## src/rtl/wb_spi_target.sv

```systemverilog
// Wishbone-attached SPI target (mode 0, MSB first, 8-bit frames) with RX/TX byte FIFOs.
// Ports:
//   clk_i, rst_i         system clock, synchronous active-high reset
//   cyc_i, stb_i, adr_i, we_i, dat_i, sel_i, ack_o, dat_o
//                        Wishbone slave; adr 0 = DATA, 1 = STATUS/CTRL, byte lane [31:24]
//   sck, ss, mosi, miso  SPI target pins (sck/ss/mosi asynchronous to clk_i)
//   irq_o                level interrupt: irq_en & rx_not_empty
module wb_spi_target #(
    parameter int unsigned FIFO_DEPTH = 16
) (
    input  logic        clk_i,
    input  logic        rst_i,
    input  logic        cyc_i,
    input  logic        stb_i,
    input  logic [1:0]  adr_i,
    input  logic        we_i,
    input  logic [31:0] dat_i,
    input  logic [3:0]  sel_i,
    output logic        ack_o,
    output logic [31:0] dat_o,
    input  logic        sck,
    input  logic        ss,
    input  logic        mosi,
    output logic        miso,
    output logic        irq_o
);
    localparam int unsigned AW = $clog2(FIFO_DEPTH);
    localparam int unsigned CW = AW + 1;

    logic [2:0]    sck_q;
    logic [2:0]    ss_q;
    logic [1:0]    mosi_q;
    logic [2:0]    bit_cnt;
    logic [6:0]    rx_shift;
    logic [7:0]    tx_shift;
    logic [7:0]    tx_shift_d;
    logic          rx_overrun;
    logic          tx_underrun;
    logic          irq_en;

    logic [7:0]    rx_mem [FIFO_DEPTH];
    logic [7:0]    tx_mem [FIFO_DEPTH];
    logic [AW-1:0] rx_rd, rx_wr, tx_rd, tx_wr;
    logic [CW-1:0] rx_cnt, tx_cnt;

    logic ss_low, ss_fall, ss_rise, sck_rise, sck_fall, byte_done;
    logic rx_full, rx_empty, tx_full, tx_empty;
    logic tx_load, tx_pop, rx_push_ok, rx_pop, tx_push;
    logic wb_fire, ctrl_wr, data_wr, flush;
    logic [7:0] status, rd_byte;
    logic unused_ok;

    assign unused_ok = ^{dat_i[23:0], sel_i[2:0]};

    // Edge detection between the 2nd and 3rd synchronizer stages
    assign ss_low    = ~ss_q[1];
    assign ss_fall   = ss_q[2] & ~ss_q[1];
    assign ss_rise   = ~ss_q[2] & ss_q[1];
    assign sck_rise  = ss_low & sck_q[1] & ~sck_q[2];
    assign sck_fall  = ss_low & ~sck_q[1] & sck_q[2];
    assign byte_done = sck_rise & (bit_cnt == 3'd7);

    assign rx_full  = (rx_cnt == CW'(FIFO_DEPTH));
    assign rx_empty = (rx_cnt == '0);
    assign tx_full  = (tx_cnt == CW'(FIFO_DEPTH));
    assign tx_empty = (tx_cnt == '0);

    // Wishbone side effects happen on the edge that raises ack_o
    assign wb_fire = cyc_i & stb_i & ~ack_o;
    assign data_wr = wb_fire & we_i & sel_i[3] & (adr_i == 2'd0);
    assign ctrl_wr = wb_fire & we_i & sel_i[3] & (adr_i == 2'd1);
    assign flush   = ctrl_wr & dat_i[30];

    assign tx_load    = ss_fall | byte_done;
    assign tx_pop     = tx_load & ~tx_empty & ~flush;
    assign tx_push    = data_wr & ~tx_full & ~flush;
    assign rx_push_ok = byte_done & ~rx_full & ~flush;
    assign rx_pop     = wb_fire & ~we_i & (adr_i == 2'd0) & ~rx_empty & ~flush;

    assign status = {2'b00, irq_en, tx_underrun, rx_overrun, ss_low, tx_full, ~rx_empty};

    // Read mux
    always_comb begin
        rd_byte = 8'h00;
        case (adr_i)
            2'd0:    rd_byte = rx_empty ? 8'h00 : rx_mem[rx_rd];
            2'd1:    rd_byte = status;
            default: rd_byte = 8'h00;
        endcase
    end

    // TX shifter next value; miso is registered from it so it tracks the shifter without lag
    always_comb begin
        tx_shift_d = tx_shift;
        if (tx_load) begin
            tx_shift_d = tx_pop ? tx_mem[tx_rd] : 8'hFF;
        end else if (sck_fall && (bit_cnt != 3'd0)) begin
            tx_shift_d = {tx_shift[6:0], 1'b0};
        end
    end

    // FIFO storage (no reset needed; validity tracked by pointers/counts)
    always_ff @(posedge clk_i) begin
        if (rx_push_ok) rx_mem[rx_wr] <= {rx_shift, mosi_q[1]};
        if (tx_push)    tx_mem[tx_wr] <= dat_i[31:24];
    end

    // Control and datapath registers
    always_ff @(posedge clk_i) begin
        if (rst_i) begin
            sck_q       <= 3'b000;
            ss_q        <= 3'b111;
            mosi_q      <= 2'b00;
            bit_cnt     <= 3'd0;
            rx_shift    <= 7'd0;
            tx_shift    <= 8'hFF;
            rx_overrun  <= 1'b0;
            tx_underrun <= 1'b0;
            irq_en      <= 1'b0;
            rx_rd       <= '0;
            rx_wr       <= '0;
            rx_cnt      <= '0;
            tx_rd       <= '0;
            tx_wr       <= '0;
            tx_cnt      <= '0;
            ack_o       <= 1'b0;
            dat_o       <= 32'd0;
            miso        <= 1'b0;
            irq_o       <= 1'b0;
        end else begin
            sck_q  <= {sck_q[1:0], sck};
            ss_q   <= {ss_q[1:0], ss};
            mosi_q <= {mosi_q[0], mosi};

            // Either ss edge restarts framing; a partial byte is simply abandoned
            if (ss_fall || ss_rise) begin
                bit_cnt <= 3'd0;
            end else if (sck_rise) begin
                bit_cnt <= bit_cnt + 3'd1;
            end
            if (sck_rise) rx_shift <= {rx_shift[5:0], mosi_q[1]};
            tx_shift <= tx_shift_d;
            miso     <= ss_low & tx_shift_d[7];

            if (flush) begin
                rx_rd  <= '0;
                rx_wr  <= '0;
                rx_cnt <= '0;
                tx_rd  <= '0;
                tx_wr  <= '0;
                tx_cnt <= '0;
            end else begin
                if (rx_push_ok) rx_wr <= rx_wr + AW'(1);
                if (rx_pop)     rx_rd <= rx_rd + AW'(1);
                rx_cnt <= rx_cnt + CW'(rx_push_ok) - CW'(rx_pop);
                if (tx_push)    tx_wr <= tx_wr + AW'(1);
                if (tx_pop)     tx_rd <= tx_rd + AW'(1);
                tx_cnt <= tx_cnt + CW'(tx_push) - CW'(tx_pop);
            end

            // Set wins over a same-cycle write-1-to-clear
            rx_overrun  <= (byte_done & rx_full) |
                           (rx_overrun & ~(ctrl_wr & dat_i[27]));
            tx_underrun <= (tx_load & tx_empty) |
                           (tx_underrun & ~(ctrl_wr & dat_i[28]));
            if (ctrl_wr) irq_en <= dat_i[29];

            ack_o <= wb_fire;
            dat_o <= wb_fire ? {rd_byte, 24'd0} : 32'd0;
            irq_o <= irq_en & ~rx_empty;
        end
    end
endmodule

```

## config.mk

```make
export PLATFORM = ihp-sg13g2
export DESIGN_NAME = wb_spi_target
export DESIGN_NICKNAME = d
export VERILOG_FILES = /design/src/rtl/wb_spi_target.sv
export SDC_FILE = /design/constraint.sdc
export NUM_CORES = 1
export LEC_CHECK = 0
export ABC_AREA = 1
export BUFFER_PORTS_ARGS = -buffer_cell sg13g2_buf_4
export CAP_MARGIN = 40
export CORE_MARGIN = 22
export CORE_UTILIZATION = 45
export DETAILED_ROUTE_END_ITERATION = 16
export GPL_TIMING_DRIVEN = 1
export PLACE_DENSITY = 0.67
export SLEW_MARGIN = 40
export SYNTH_ARGS = -nofsm -noshare
export SYNTH_HDL_FRONTEND = slang
export SYNTH_SLANG_ARGS = --single-unit
```

## constraint.sdc

```tcl
create_clock -name clk_i -period 3.2 [get_ports clk_i]
set_clock_uncertainty 0.15 [all_clocks]
set_input_delay 0.64 -clock clk_i [delete_from_list [all_inputs] [get_ports clk_i]]
set_output_delay 0.64 -clock clk_i [all_outputs]
set_load 0.02 [all_outputs]
```

==> impl_metrics.tcl, run 1 <==
set metrics [dict create \
    status "finished, final reports clean" \
    cts_root_buf "buf_8" \
    synth.top_cell.area_share 0.563 \
    grt-ovfl-total 0 \
    finalSetupViolCount 0 \
    postRouteAntennaNets 0 \
    clk_pin_slew_ns 0.03 \
    antennaDiodeCount 0 \
    worst-r2r-setup-slack_ns 0.98 \
    instances_no_fill 2281 \
    layout_setup_ws_ns 0.867 \
    grt_max_degree 9 \
    area_growth_pct 18.7 \
    ctsHoldBuffers 0 \
    cts.sinks 330 \
    grtUsageTotal 0.0763 \
    hold_violations 0 \
    fanout_violations 0 \
    critPathTopFamily "simple AND/OR/NAND/NOR gates" \
    crit_path_cell_trace "buf_4 -> inv_4 -> nor2_2 -> nand3_1 -> nor2b_1 -> nor2_1 -> buf_1 -> nand4_1 -> buf_2 -> o21ai_1" \
    synth_top_area_cell "dfrbpq_1" \
    fmax_mhz 429 \
    start_util 0.456 \
    die_area_um2 88000 \
    power.net_switching_mw 1.50 \
    via_per_inst 5.53 \
    clk_path_buf_depth 3 \
    nNetsFinal 2322 \
    io_buffers 29 \
    tightest_slew_ns 0.634 \
    cts_setup_buffers 0 \
    row_count 66 \
    htreeDepth 3 \
    synthDistinctLibCells 33 \
    cts_buffers 51 \
    wl_per_cell_um 22.8 \
    ioPinCount 81 \
    path_class "in -> reg" \
    synthCells 1823 \
    final_layout_size_suffix_gt1_frac 0.0605 \
    ys_ff_latch 330 \
    max_stage_delay_ns 0.55 \
    synth_seq_area_share 0.563 \
    comb_power_share 0.037 \
    hold_class "reg -> reg" \
    placed_cell_area_um2 31700 \
    critPathArrivalTime_ns 2.36 \
    power.internal_mw 8.16 \
    fill_cells 3519 \
    syn_area_um2 28700 \
    place_inst 2223 \
    start_kind "primary input" \
    seq_power_share 0.586 \
    synth_top_cells_by_area "dfrbpq_1, o21ai_1, nand2_1" \
    clock_latency_ns 0.33 \
    tapCellCount 0 \
    syn-mean-instance-area_um2 15.8 \
    total_leakage_power_nw 1970 \
    layout_min_cycle_time_ns 2.33 \
    fp.dieW_um 297 \
    period_share 0.729 \
    finalSetupTns_ns 0 \
    cpMaxStageDelayCell "nand4_1" \
    final_area_um2 34100 \
    max_cap_violations 0 \
    power_mw 9.66 \
    ir_worst_vdd_mv 7.79 \
    worst-path-buf-inv 4 \
    finalWeightedCongestion 0.497 \
    cp.required_ns 3.23 \
    p_sw_frac 0.155 \
    yosys_warnings 1 \
    wl_um 51900 \
    slew-limit-headroom 0.747 \
    synth_ff_type "dfrbpq_1" \
    pre_cts_ws_ns 0.586 \
    cp_max_fo 8 \
    power.density_nw_per_um2 283 \
    die_h_um 297 \
    pwr-share-clk 0.377 \
    grt_pass1_wl_um 81600 \
    hpwl_um 39400 \
    dr_total_vias 12600 \
    antenna_found_initial 0 \
    core_area_um2 63000 \
    drtIter0Drc 605 \
    cts_resized 0 \
    drt_pass1_iterations 4 \
    cts_tree "done" \
    end_kind "register" \
    slew_viol_final 0 \
    grt_pass1_vias 12700 \
    route.detailed.drc 0 \
    rsz0062_at_grt "no" \
]
==> cell type report <==
cell class / instances / area [µm²] / share of cell area
Clock buffer: 58 / 2430 / 0.0714
Inverter: 139 / 771 / 0.0226
Multi-Input combinational cell: 1198 / 10500 / 0.308
Sequential cell: 330 / 16200 / 0.474
Tie cell: 354 / 2570 / 0.0753
Timing Repair Buffer: 202 / 1680 / 0.0492
==> placed cells by master, fill, tap and decap left out, types with 2 or more instances in the layout <==
cell | netlist | layout
xor2_1 | 5 | 5
buf_4 | 12 | 29
nor2_1 | 36 | 36
xnor2_1 | 3 | 3
nand2_1 | 327 | 327
buf_8 | 1 | 9
inv_2 | 2 | 2
nand2b_1 | 74 | 74
a21oi_1 | 142 | 142
nand2_2 | 27 | 27
buf_16 | 0 | 49
a21o_1 | 2 | 2
nor3_2 | 6 | 6
o21ai_1 | 350 | 350
and2_1 | 3 | 3
nor2b_2 | 3 | 3
inv_4 | 2 | 2
a221oi_1 | 11 | 11
nand4_1 | 11 | 11
inv_1 | 135 | 135
nor2_2 | 9 | 9
nor2b_1 | 15 | 15
or3_1 | 4 | 4
buf_1 | 105 | 172
nor3_1 | 19 | 19
and3_1 | 3 | 3
nand3_1 | 145 | 145
dfrbpq_1 | 330 | 330
tiehi | 1 | 330
tielo | 1 | 24
==> synth_stat cells, types with 6 or more instances <==
cell,n
a221oi_1,11
nand2b_1,74
nor3_2,6
buf_4,12
o21ai_1,350
nand3_1,145
nor2b_1,15
buf_2,36
inv_1,135
nand2_1,327
nor3_1,19
nor2_2,9
buf_1,105
nand2_2,27
nand4_1,11
nor2_1,36
dfrbpq_1,330
a21oi_1,142
==> final timing paths <==
path | startpoint | to | depth (start not counted)
max | adr_i[0] | rx_mem[8][5]$_DFFE_PP_ | 10
min | sck_q[0]$_SDFF_PP0_ | sck_q[1]$_SDFF_PP0_ | 1
max reg2reg | sck_q[1]$_SDFF_PP0_ | rx_mem[8][5]$_DFFE_PP_ | 10
min reg2reg | sck_q[0]$_SDFF_PP0_ | sck_q[1]$_SDFF_PP0_ | 1
==> stage by stage <==
step                      hold WS, ns  utilization
after global placement          0.101        0.503
after floorplan                0.0964            -
after detailed placement        0.104        0.503
after CTS                       0.111        0.542
after global routing            0.113        0.542
final                           0.109        0.542
==> sequential cells by signal, summed over array words and instances, names as in the netlist, 4 cells and up, named ones only <==
| name | cells |
|---|---|
| tx_wr | 4 |
| rx_mem | 128 |
| tx_cnt | 5 |
| tx_shift | 8 |
| dat_o | 8 |
| rx_shift | 7 |
| rx_wr | 4 |
| tx_mem | 128 |
| tx_rd | 4 |
| rx_cnt | 5 |
| rx_rd | 4 |
==> metal layers <==
metal	track usage	wire [µm]	vias to the layer above
Metal4	0.000195	893	8
Metal5	0	109	-
Metal2	0.181	27200	5610
Metal3	0.129	23700	148
Metal1	-	-	6847
==> power groups by stage <==
| stage | Clock [mW] | Sequential [mW] | Combinational [mW] |
|---|---|---|---|
| 2_1_floorplan | 0 | 5.70 | 0.241 |
| 3_3_place_gp | 0 | 5.70 | 0.342 |
| 3_5_place_dp | 0 | 5.71 | 0.345 |
| 4_1_cts | 3.68 | 5.66 | 0.347 |
| 5_1_grt | 3.83 | 5.66 | 0.398 |
| 6_report | 3.64 | 5.66 | 0.358 |
==> cell families after synthesis <==
family          Yosys count  synth area share
simple gates            683             0.199
compound gates          507             0.163
flops                   330             0.563
buf+inv                 293            0.0716
xor+xnor                  8           0.00404
other cells               2          0.000505
Note: power is estimated with default switching activity, not from simulation.
==> inputs of run 2 (changes only) <==
--- a/config.mk
+++ b/config.mk
@@ -5,14 +5,14 @@
 export SDC_FILE = /design/constraint.sdc
 export NUM_CORES = 1
 export LEC_CHECK = 0
-export ABC_AREA = 1
+export ABC_AREA = 0
 export BUFFER_PORTS_ARGS = -buffer_cell sg13g2_buf_4
 export CAP_MARGIN = 40
 export CORE_MARGIN = 22
 export CORE_UTILIZATION = 45
 export DETAILED_ROUTE_END_ITERATION = 16
 export GPL_TIMING_DRIVEN = 1
-export PLACE_DENSITY = 0.67
+export PLACE_DENSITY = 0.69
 export SLEW_MARGIN = 40
 export SYNTH_ARGS = -nofsm -noshare
 export SYNTH_HDL_FRONTEND = slang
==> constraint.sdc (replaced) <==
create_clock -name clk_i -period 1.95 [get_ports clk_i]
set_clock_uncertainty 0.15 [all_clocks]
set_input_delay 0.39 -clock clk_i [delete_from_list [all_inputs] [get_ports clk_i]]
set_output_delay 0.39 -clock clk_i [all_outputs]
set_load 0.02 [all_outputs]
==> run 2 against run 1 <==
  * Sequential power increased by 63%
  * Non-clock buffer count decreased by 38
  * Combinational power down 19%
  * Die area fell by 1.5%
  * Sequential share of layout area is 0.42 points higher
  * Via count shrank 26%
  * Cell area is 0.88% lower
  * Sequential cell count is the same
  * Global-route usage fell by 0.46 points
  * Largest cell class unchanged
  * Highest routed layer is now Metal4
==> impl_metrics.tcl, run 2 <==
set metrics [dict create \
    slew-limit-headroom 0.806 \
    cts_setup_buffers 0 \
    clock_latency_ns 0.32 \
    final_layout_size_suffix_gt1_frac 0.0921 \
    grt_pass1_wl_um 72500 \
    ys_ff_latch 330 \
    reg_top3 "rx_mem x128, tx_mem x128" \
    pre_cts_ws_ns -0.0187 \
    area_growth_pct 19.8 \
    grt_pass1_vias 10200 \
    synth.top_cell.area_share 0.573 \
    postRouteAntennaNets 0 \
    hold_violations 0 \
    drtIter0Drc 314 \
    clk_pin_slew_ns 0.03 \
    io_buffers 29 \
    multi_input_area_um2 10700 \
    layout_setup_ws_ns 0.138 \
    placed_cell_area_um2 31400 \
    period_share 0.929 \
    synthCells 1163 \
    hp-start "mosi" \
    htreeDepth 3 \
    die_area_um2 86700 \
    core_area_um2 62400 \
    wl_um 47000 \
    synth_top_cells_by_area "dfrbpq_1, mux2_1, mux4_1" \
    worst-r2r-setup-slack_ns 0.14 \
    antenna_found_initial 0 \
    seq_area_um2 16200 \
    final_area_um2 33800 \
    r2r-start "bit_cnt[0]$_SDFFE_PP0P_" \
    route.detailed.drc 0 \
    die_h_um 294 \
    wl_per_cell_um 29.4 \
    via_per_inst 5.83 \
    cts_tree "done" \
    layout_common_cells "dfrbpq_1, tiehi, mux2_1" \
    syn-mean-instance-area_um2 24.3 \
    finalWeightedCongestion 0.466 \
    slew_viol_final 0 \
    synth_seq_area_share 0.573 \
    cts.sinks 330 \
    cp.required_ns 2.00 \
    fmax_mhz 552 \
    ioPinCount 81 \
    end_kind "register" \
    synth_top_area_cell "dfrbpq_1" \
    total_leakage_power_nw 2010 \
    synth_top_cells_by_count "dfrbpq_1, mux2_1, buf_1, mux4_1, nand2_1" \
    power.density_nw_per_um2 457 \
    drt_pass1_iterations 4 \
    syn_area_um2 28200 \
    synth_ff_type "dfrbpq_1" \
    layout_min_cycle_time_ns 1.81 \
    hpwl_um 34700 \
    start_kind "register" \
    critPathArrivalTime_ns 1.86 \
    rsz0062_at_grt "no" \
    ir_worst_vdd_mv 8.52 \
    clk_path_buf_depth 3 \
    cts_root_buf "buf_8" \
    worst_r2r_path_depth 6 \
    yosysMostFrequentCell "dfrbpq_1" \
    r2r-end "rx_mem[11][3]$_DFFE_PP_" \
    holdPathEnd "mosi_q[0]$_SDFF_PP0_" \
    fill_cells 3185 \
    antennaDiodeCount 0 \
    tapCellCount 0 \
    status "finished, final reports clean" \
    cp_max_fo 8 \
    start_util 0.452 \
    nNetsFinal 1637 \
    ctsHoldBuffers 0 \
    path_class "reg -> reg" \
    hold_class "in -> reg" \
    min_path_cells 2 \
    cts_resized 0 \
    tightest_slew_ns 0.487 \
    row_count 66 \
    grt-ovfl-total 0 \
    synthDistinctLibCells 35 \
    fp.dieW_um 294 \
    cts_buffers 51 \
    finalSetupViolCount 0 \
    grtUsageTotal 0.0718 \
    max_cap_violations 0 \
    yosys_warnings 1 \
    dr_total_vias 9298 \
    fanout_violations 0 \
    grt_max_degree 9 \
]
-- run 2: metrics by stage --
| step | util | hold WS (ns) | TNS (ns) | cells | total power [mW] |
|---|---|---|---|---|---|
| floorplan | - | 0.0964 | 0 | 1515 | 9.50 |
| finish | 0.542 | 0.0759 | 0 | 1596 | 15.5 |
| detailed placement | 0.503 | 0.100 | -0.0854 | 1538 | 9.57 |
| global route | 0.542 | 0.0386 | 0 | 1596 | 15.8 |
| global placement | 0.503 | 0.105 | 0 | 1538 | 9.56 |
| CTS | 0.542 | 0.0505 | 0 | 1596 | 15.5 |
-- run 2: how the worst max path moves through the flow --
stage | end | slack, ns | start
final | rx_mem[11][3]$_DFFE_PP_ | 0.14 | bit_cnt[0]$_SDFFE_PP0P_
after global routing | rx_mem[11][4]$_DFFE_PP_ | 0.01 | bit_cnt[0]$_SDFFE_PP0P_
after CTS | rx_mem[11][1]$_DFFE_PP_ | 0.09 | bit_cnt[0]$_SDFFE_PP0P_
after detailed placement | tx_shift[1]$_SDFFE_PP1P_ | -0.02 | cyc_i
after global placement | rx_mem[11][7]$_DFFE_PP_ | 0.03 | cyc_i
after floorplan | rx_mem[1][1]$_DFFE_PP_ | 0.32 | sel_i[3]
-- run 2: cell type report --
cell class / instances / share of cell area
Inverter: 21 / 0.00338
Clock buffer: 58 / 0.0720
Tie cell: 354 / 0.0760
Sequential cell: 330 / 0.478
Multi-Input combinational cell: 669 / 0.316
Timing Repair Buffer: 164 / 0.0544
-- run 2: where the power goes --
part | internal (mW) | total [mW] | switching, mW
Sequential | 9.20 | 9.21 | 0.0170
Combinational | 0.0981 | 0.289 | 0.191
Clock | 3.97 | 5.97 | 2.00
Total | 13.3 | 15.5 | 2.21
-- run 2: metal layers --
layer | GRT usage | routed length [µm] | up-vias
Metal2 | 0.183 | 26500 | 4240
Metal3 | 0.111 | 19800 | 80
Metal5 | 0 | 0 | -
Metal1 | - | - | 4978
Metal4 | 0.000602 | 648 | 0
-- run 2: kinds of logic after synthesis --
| kind of cell | Yosys count | share of synthesized area |
|---|---|---|
| DFF | 330 | 0.573 |
| AOI/OAI and AO/OA | 69 | 0.0259 |
| and+or+nand+nor | 248 | 0.0814 |
| muxes | 340 | 0.265 |
| xor gates and xnor gates | 12 | 0.00617 |
| other | 2 | 0.000514 |
| buffers and inverters | 162 | 0.0480 |
-- run 2: critical path, stage by stage, from the launching register on --
cell	delay (ns)
dfrbpq_1	0.22
and3_1	0.15
and3_1	0.22
nand4_1	0.18
buf_8	0.13
nor3_2	0.38
mux2_1	0.25
==> inputs of run 3 (changes only) <==
--- a/config.mk
+++ b/config.mk
@@ -8,11 +8,10 @@
 export ABC_AREA = 0
 export BUFFER_PORTS_ARGS = -buffer_cell sg13g2_buf_4
 export CAP_MARGIN = 40
-export CORE_MARGIN = 22
-export CORE_UTILIZATION = 45
+export CORE_UTILIZATION = 54
 export DETAILED_ROUTE_END_ITERATION = 16
 export GPL_TIMING_DRIVEN = 1
-export PLACE_DENSITY = 0.69
+export PLACE_DENSITY = 0.81
 export SLEW_MARGIN = 40
 export SYNTH_ARGS = -nofsm -noshare
 export SYNTH_HDL_FRONTEND = slang
==> constraint.sdc (replaced) <==
create_clock -name clk_i -period 1.5 [get_ports clk_i]
set_clock_uncertainty 0.15 [all_clocks]
set_input_delay 0.3 -clock clk_i [delete_from_list [all_inputs] [get_ports clk_i]]
set_output_delay 0.3 -clock clk_i [all_outputs]
set_load 0.02 [all_outputs]
==> run 3 against run 2 <==
  * The flow now finishes with violations (setup timing)
  * Utilization rose by 14 points
  * Register-to-register slack got worse by 0.19 ns
  * Fmax rose by 17%
  * Worst setup slack got worse by 0.19 ns
  * Cell count rose by 4.6%
  * Combinational power rose by 43%
  * Sequential power rose by 30%
  * Wire length rose by 1.9%
  * Global-route usage rose by 1.8 points
  * Count of clock-buffer cells in the layout did not move
  * Cell area rose by 3.6%
  * Critical path type unchanged
  * Largest cell class unchanged
==> impl_metrics.tcl, run 3 (synthesized netlist as in run 2, its figures left out) <==
set metrics [dict create \
    power_mw 20.1 \
    htreeDepth 3 \
    clk_pin_slew_ns 0.03 \
    cts_buffers 51 \
    row_count 60 \
    layout_common_cells "dfrbpq_1, tiehi, mux2_1" \
    fp.dieW_um 264 \
    area_growth_pct 24.1 \
    timing.hold.ws_ns 0.0371 \
    cts_root_buf "buf_8" \
    pwr-share-clk 0.385 \
    cp_max_fo 8 \
    violations "setup timing" \
    layout_min_cycle_time_ns 1.55 \
    cts_tree "done" \
    io_buffers 29 \
    seq_area_um2 16200 \
    p_sw_frac 0.143 \
    finalWeightedCongestion 0.441 \
    max_stage_delay_ns 0.18 \
    total_leakage_power_nw 1310 \
    clk_path_buf_depth 3 \
    wl_metal4_um 1410 \
    grt_pass1_vias 10300 \
    critPathArrivalTime_ns 1.60 \
    wl_per_cell_um 28.7 \
    start_kind "register" \
    status "finished, violations left" \
    via_per_inst 5.78 \
    grt_pass1_wl_um 73900 \
    metal2_length_um 27400 \
    grtUsagemetal3 0.130 \
    ir_worst_vdd_mv 7.54 \
    tapCellCount 0 \
    hpwl_um 34900 \
    layout_setup_ws_ns -0.0533 \
    antenna_found_initial 0 \
    clock_latency_ns 0.32 \
    finalSetupViolCount 81 \
    fanout_violations 0 \
    die_h_um 264 \
    die_area_um2 69500 \
    grt-ovfl-total 0 \
    core_area_um2 51700 \
    rsz0062_at_grt "yes" \
    wl_um 47800 \
    worst_r2r_path_depth 8 \
    power.internal_mw 17.3 \
    hold_violations 0 \
    postRouteAntennaNets 0 \
    min_path_cells 2 \
    grt_busiest_layer "Metal2" \
    slew-limit-headroom 0.874 \
    crit_path_cell_trace "and3_1 -> and3_2 -> nand3_1 -> buf_8 -> buf_8 -> nor4_2 -> buf_8 -> mux2_1" \
    multi_input_area_um2 10800 \
    tightest_slew_ns 0.316 \
    cpMaxStageDelayCell "dfrbpq_1" \
    final_layout_size_suffix_gt1_frac 0.134 \
    ioPinCount 81 \
    grtUsagemetal2 0.238 \
    fill_cells 2168 \
    path_class "reg -> reg" \
    nNetsFinal 1711 \
    drt_pass1_iterations 7 \
    slew_viol_final 0 \
    max_cap_violations 0 \
    grt_max_degree 9 \
    period_share 1.04 \
    end_kind "register" \
    hold_class "in -> reg" \
    crit_path_frequent_cell "buf_8" \
    reg_top3 "rx_mem x128, tx_mem x128" \
    cts.sinks 330 \
    power.density_nw_per_um2 575 \
    grtUsageTotal 0.0898 \
    drtIter0Drc 462 \
    start_util 0.546 \
    route.detailed.drc 0 \
    comb_power_share 0.020 \
    dr_total_vias 9648 \
    seq_power_share 0.595 \
    fmax_mhz 644 \
    gr-usage-metal4 0.00267 \
    power.net_switching_mw 2.87 \
    cp.required_ns 1.54 \
    antennaDiodeCount 0 \
    wl_metal3_um 19000 \
]
==> run 3: cell count changes in the layout (fill, tap and decap cells not counted), sizes merged <==
cell / delta
buf: +71
dlygate4sd3: +3
==> run 3: layout make-up <==
| class | count | share of cell area |
|---|---|---|
| tie cells | 354 | 0.0733 |
| inverters | 21 | 0.00326 |
| multi-input cells | 669 | 0.309 |
| repair buffers | 238 | 0.0830 |
| clock buffers | 58 | 0.0695 |
| flip-flops and latches | 330 | 0.462 |
==> run 3: repair_timing <==
action | 4_1_cts | 5_1_grt
resized for setup | 22 | 32
hold buffers | 3 | 0
setup buffers | 14 | 11
endpoints found under the hold margin | 3 | 0
pin swaps | 20 | 19
setup endpoints to repair | 153 | 276
==> run 3: path summary, 6_finish.rpt <==
kind	from	endpoint	slack, ns
worst max-delay path	bit_cnt[2]$_SDFFE_PP0P_	rx_mem[0][6]$_DFFE_PP_	-0.05
worst min register to register	mosi_q[0]$_SDFF_PP0_	mosi_q[1]$_SDFF_PP0_	0.12
worst max register to register	bit_cnt[2]$_SDFFE_PP0P_	rx_mem[0][6]$_DFFE_PP_	-0.05
worst min-delay path	dat_i[28]	tx_mem[1][4]$_DFFE_PP_	0.04
==> run 3: worst max-delay path, delay by kind of cell (launching register included) <==
family        cells  cell delay, ns
simple gates      4            0.60
buf+inv           3            0.35
mux               1            0.16
flops             1            0.18
==> run 3: power groups by stage <==
stage	logic, mW	clock network [mW]	registers, mW
final	0.412	7.74	12.0
after global routing	0.457	8.08	12.0
after CTS	0.387	7.78	12.0
after detailed placement	0.373	0	12.1
after global placement	0.368	0	12.1
after floorplan	0.283	0	12.1
==> run 3: through the flow <==
step	TNS, ns	std cells	instance area [µm²]	setup slack (ns)	util
after floorplan	0	1515	30800	0.00114	-
after global placement	-36.53	1589	32000	-0.311	0.619
after detailed placement	-40.93	1589	32000	-0.367	0.619
after CTS	-3.82	1662	34800	-0.0674	0.673
after global routing	-17.15	1670	35000	-0.143	0.677
final	-1.79	1670	35000	-0.0533	0.677
==> run 3: per-layer routing <==
layer   part of all wire  up-vias
Metal4             0.029        2
Metal2              0.57     4369
Metal5           0.00019        -
Metal1                 -     5128
Metal3              0.40      149
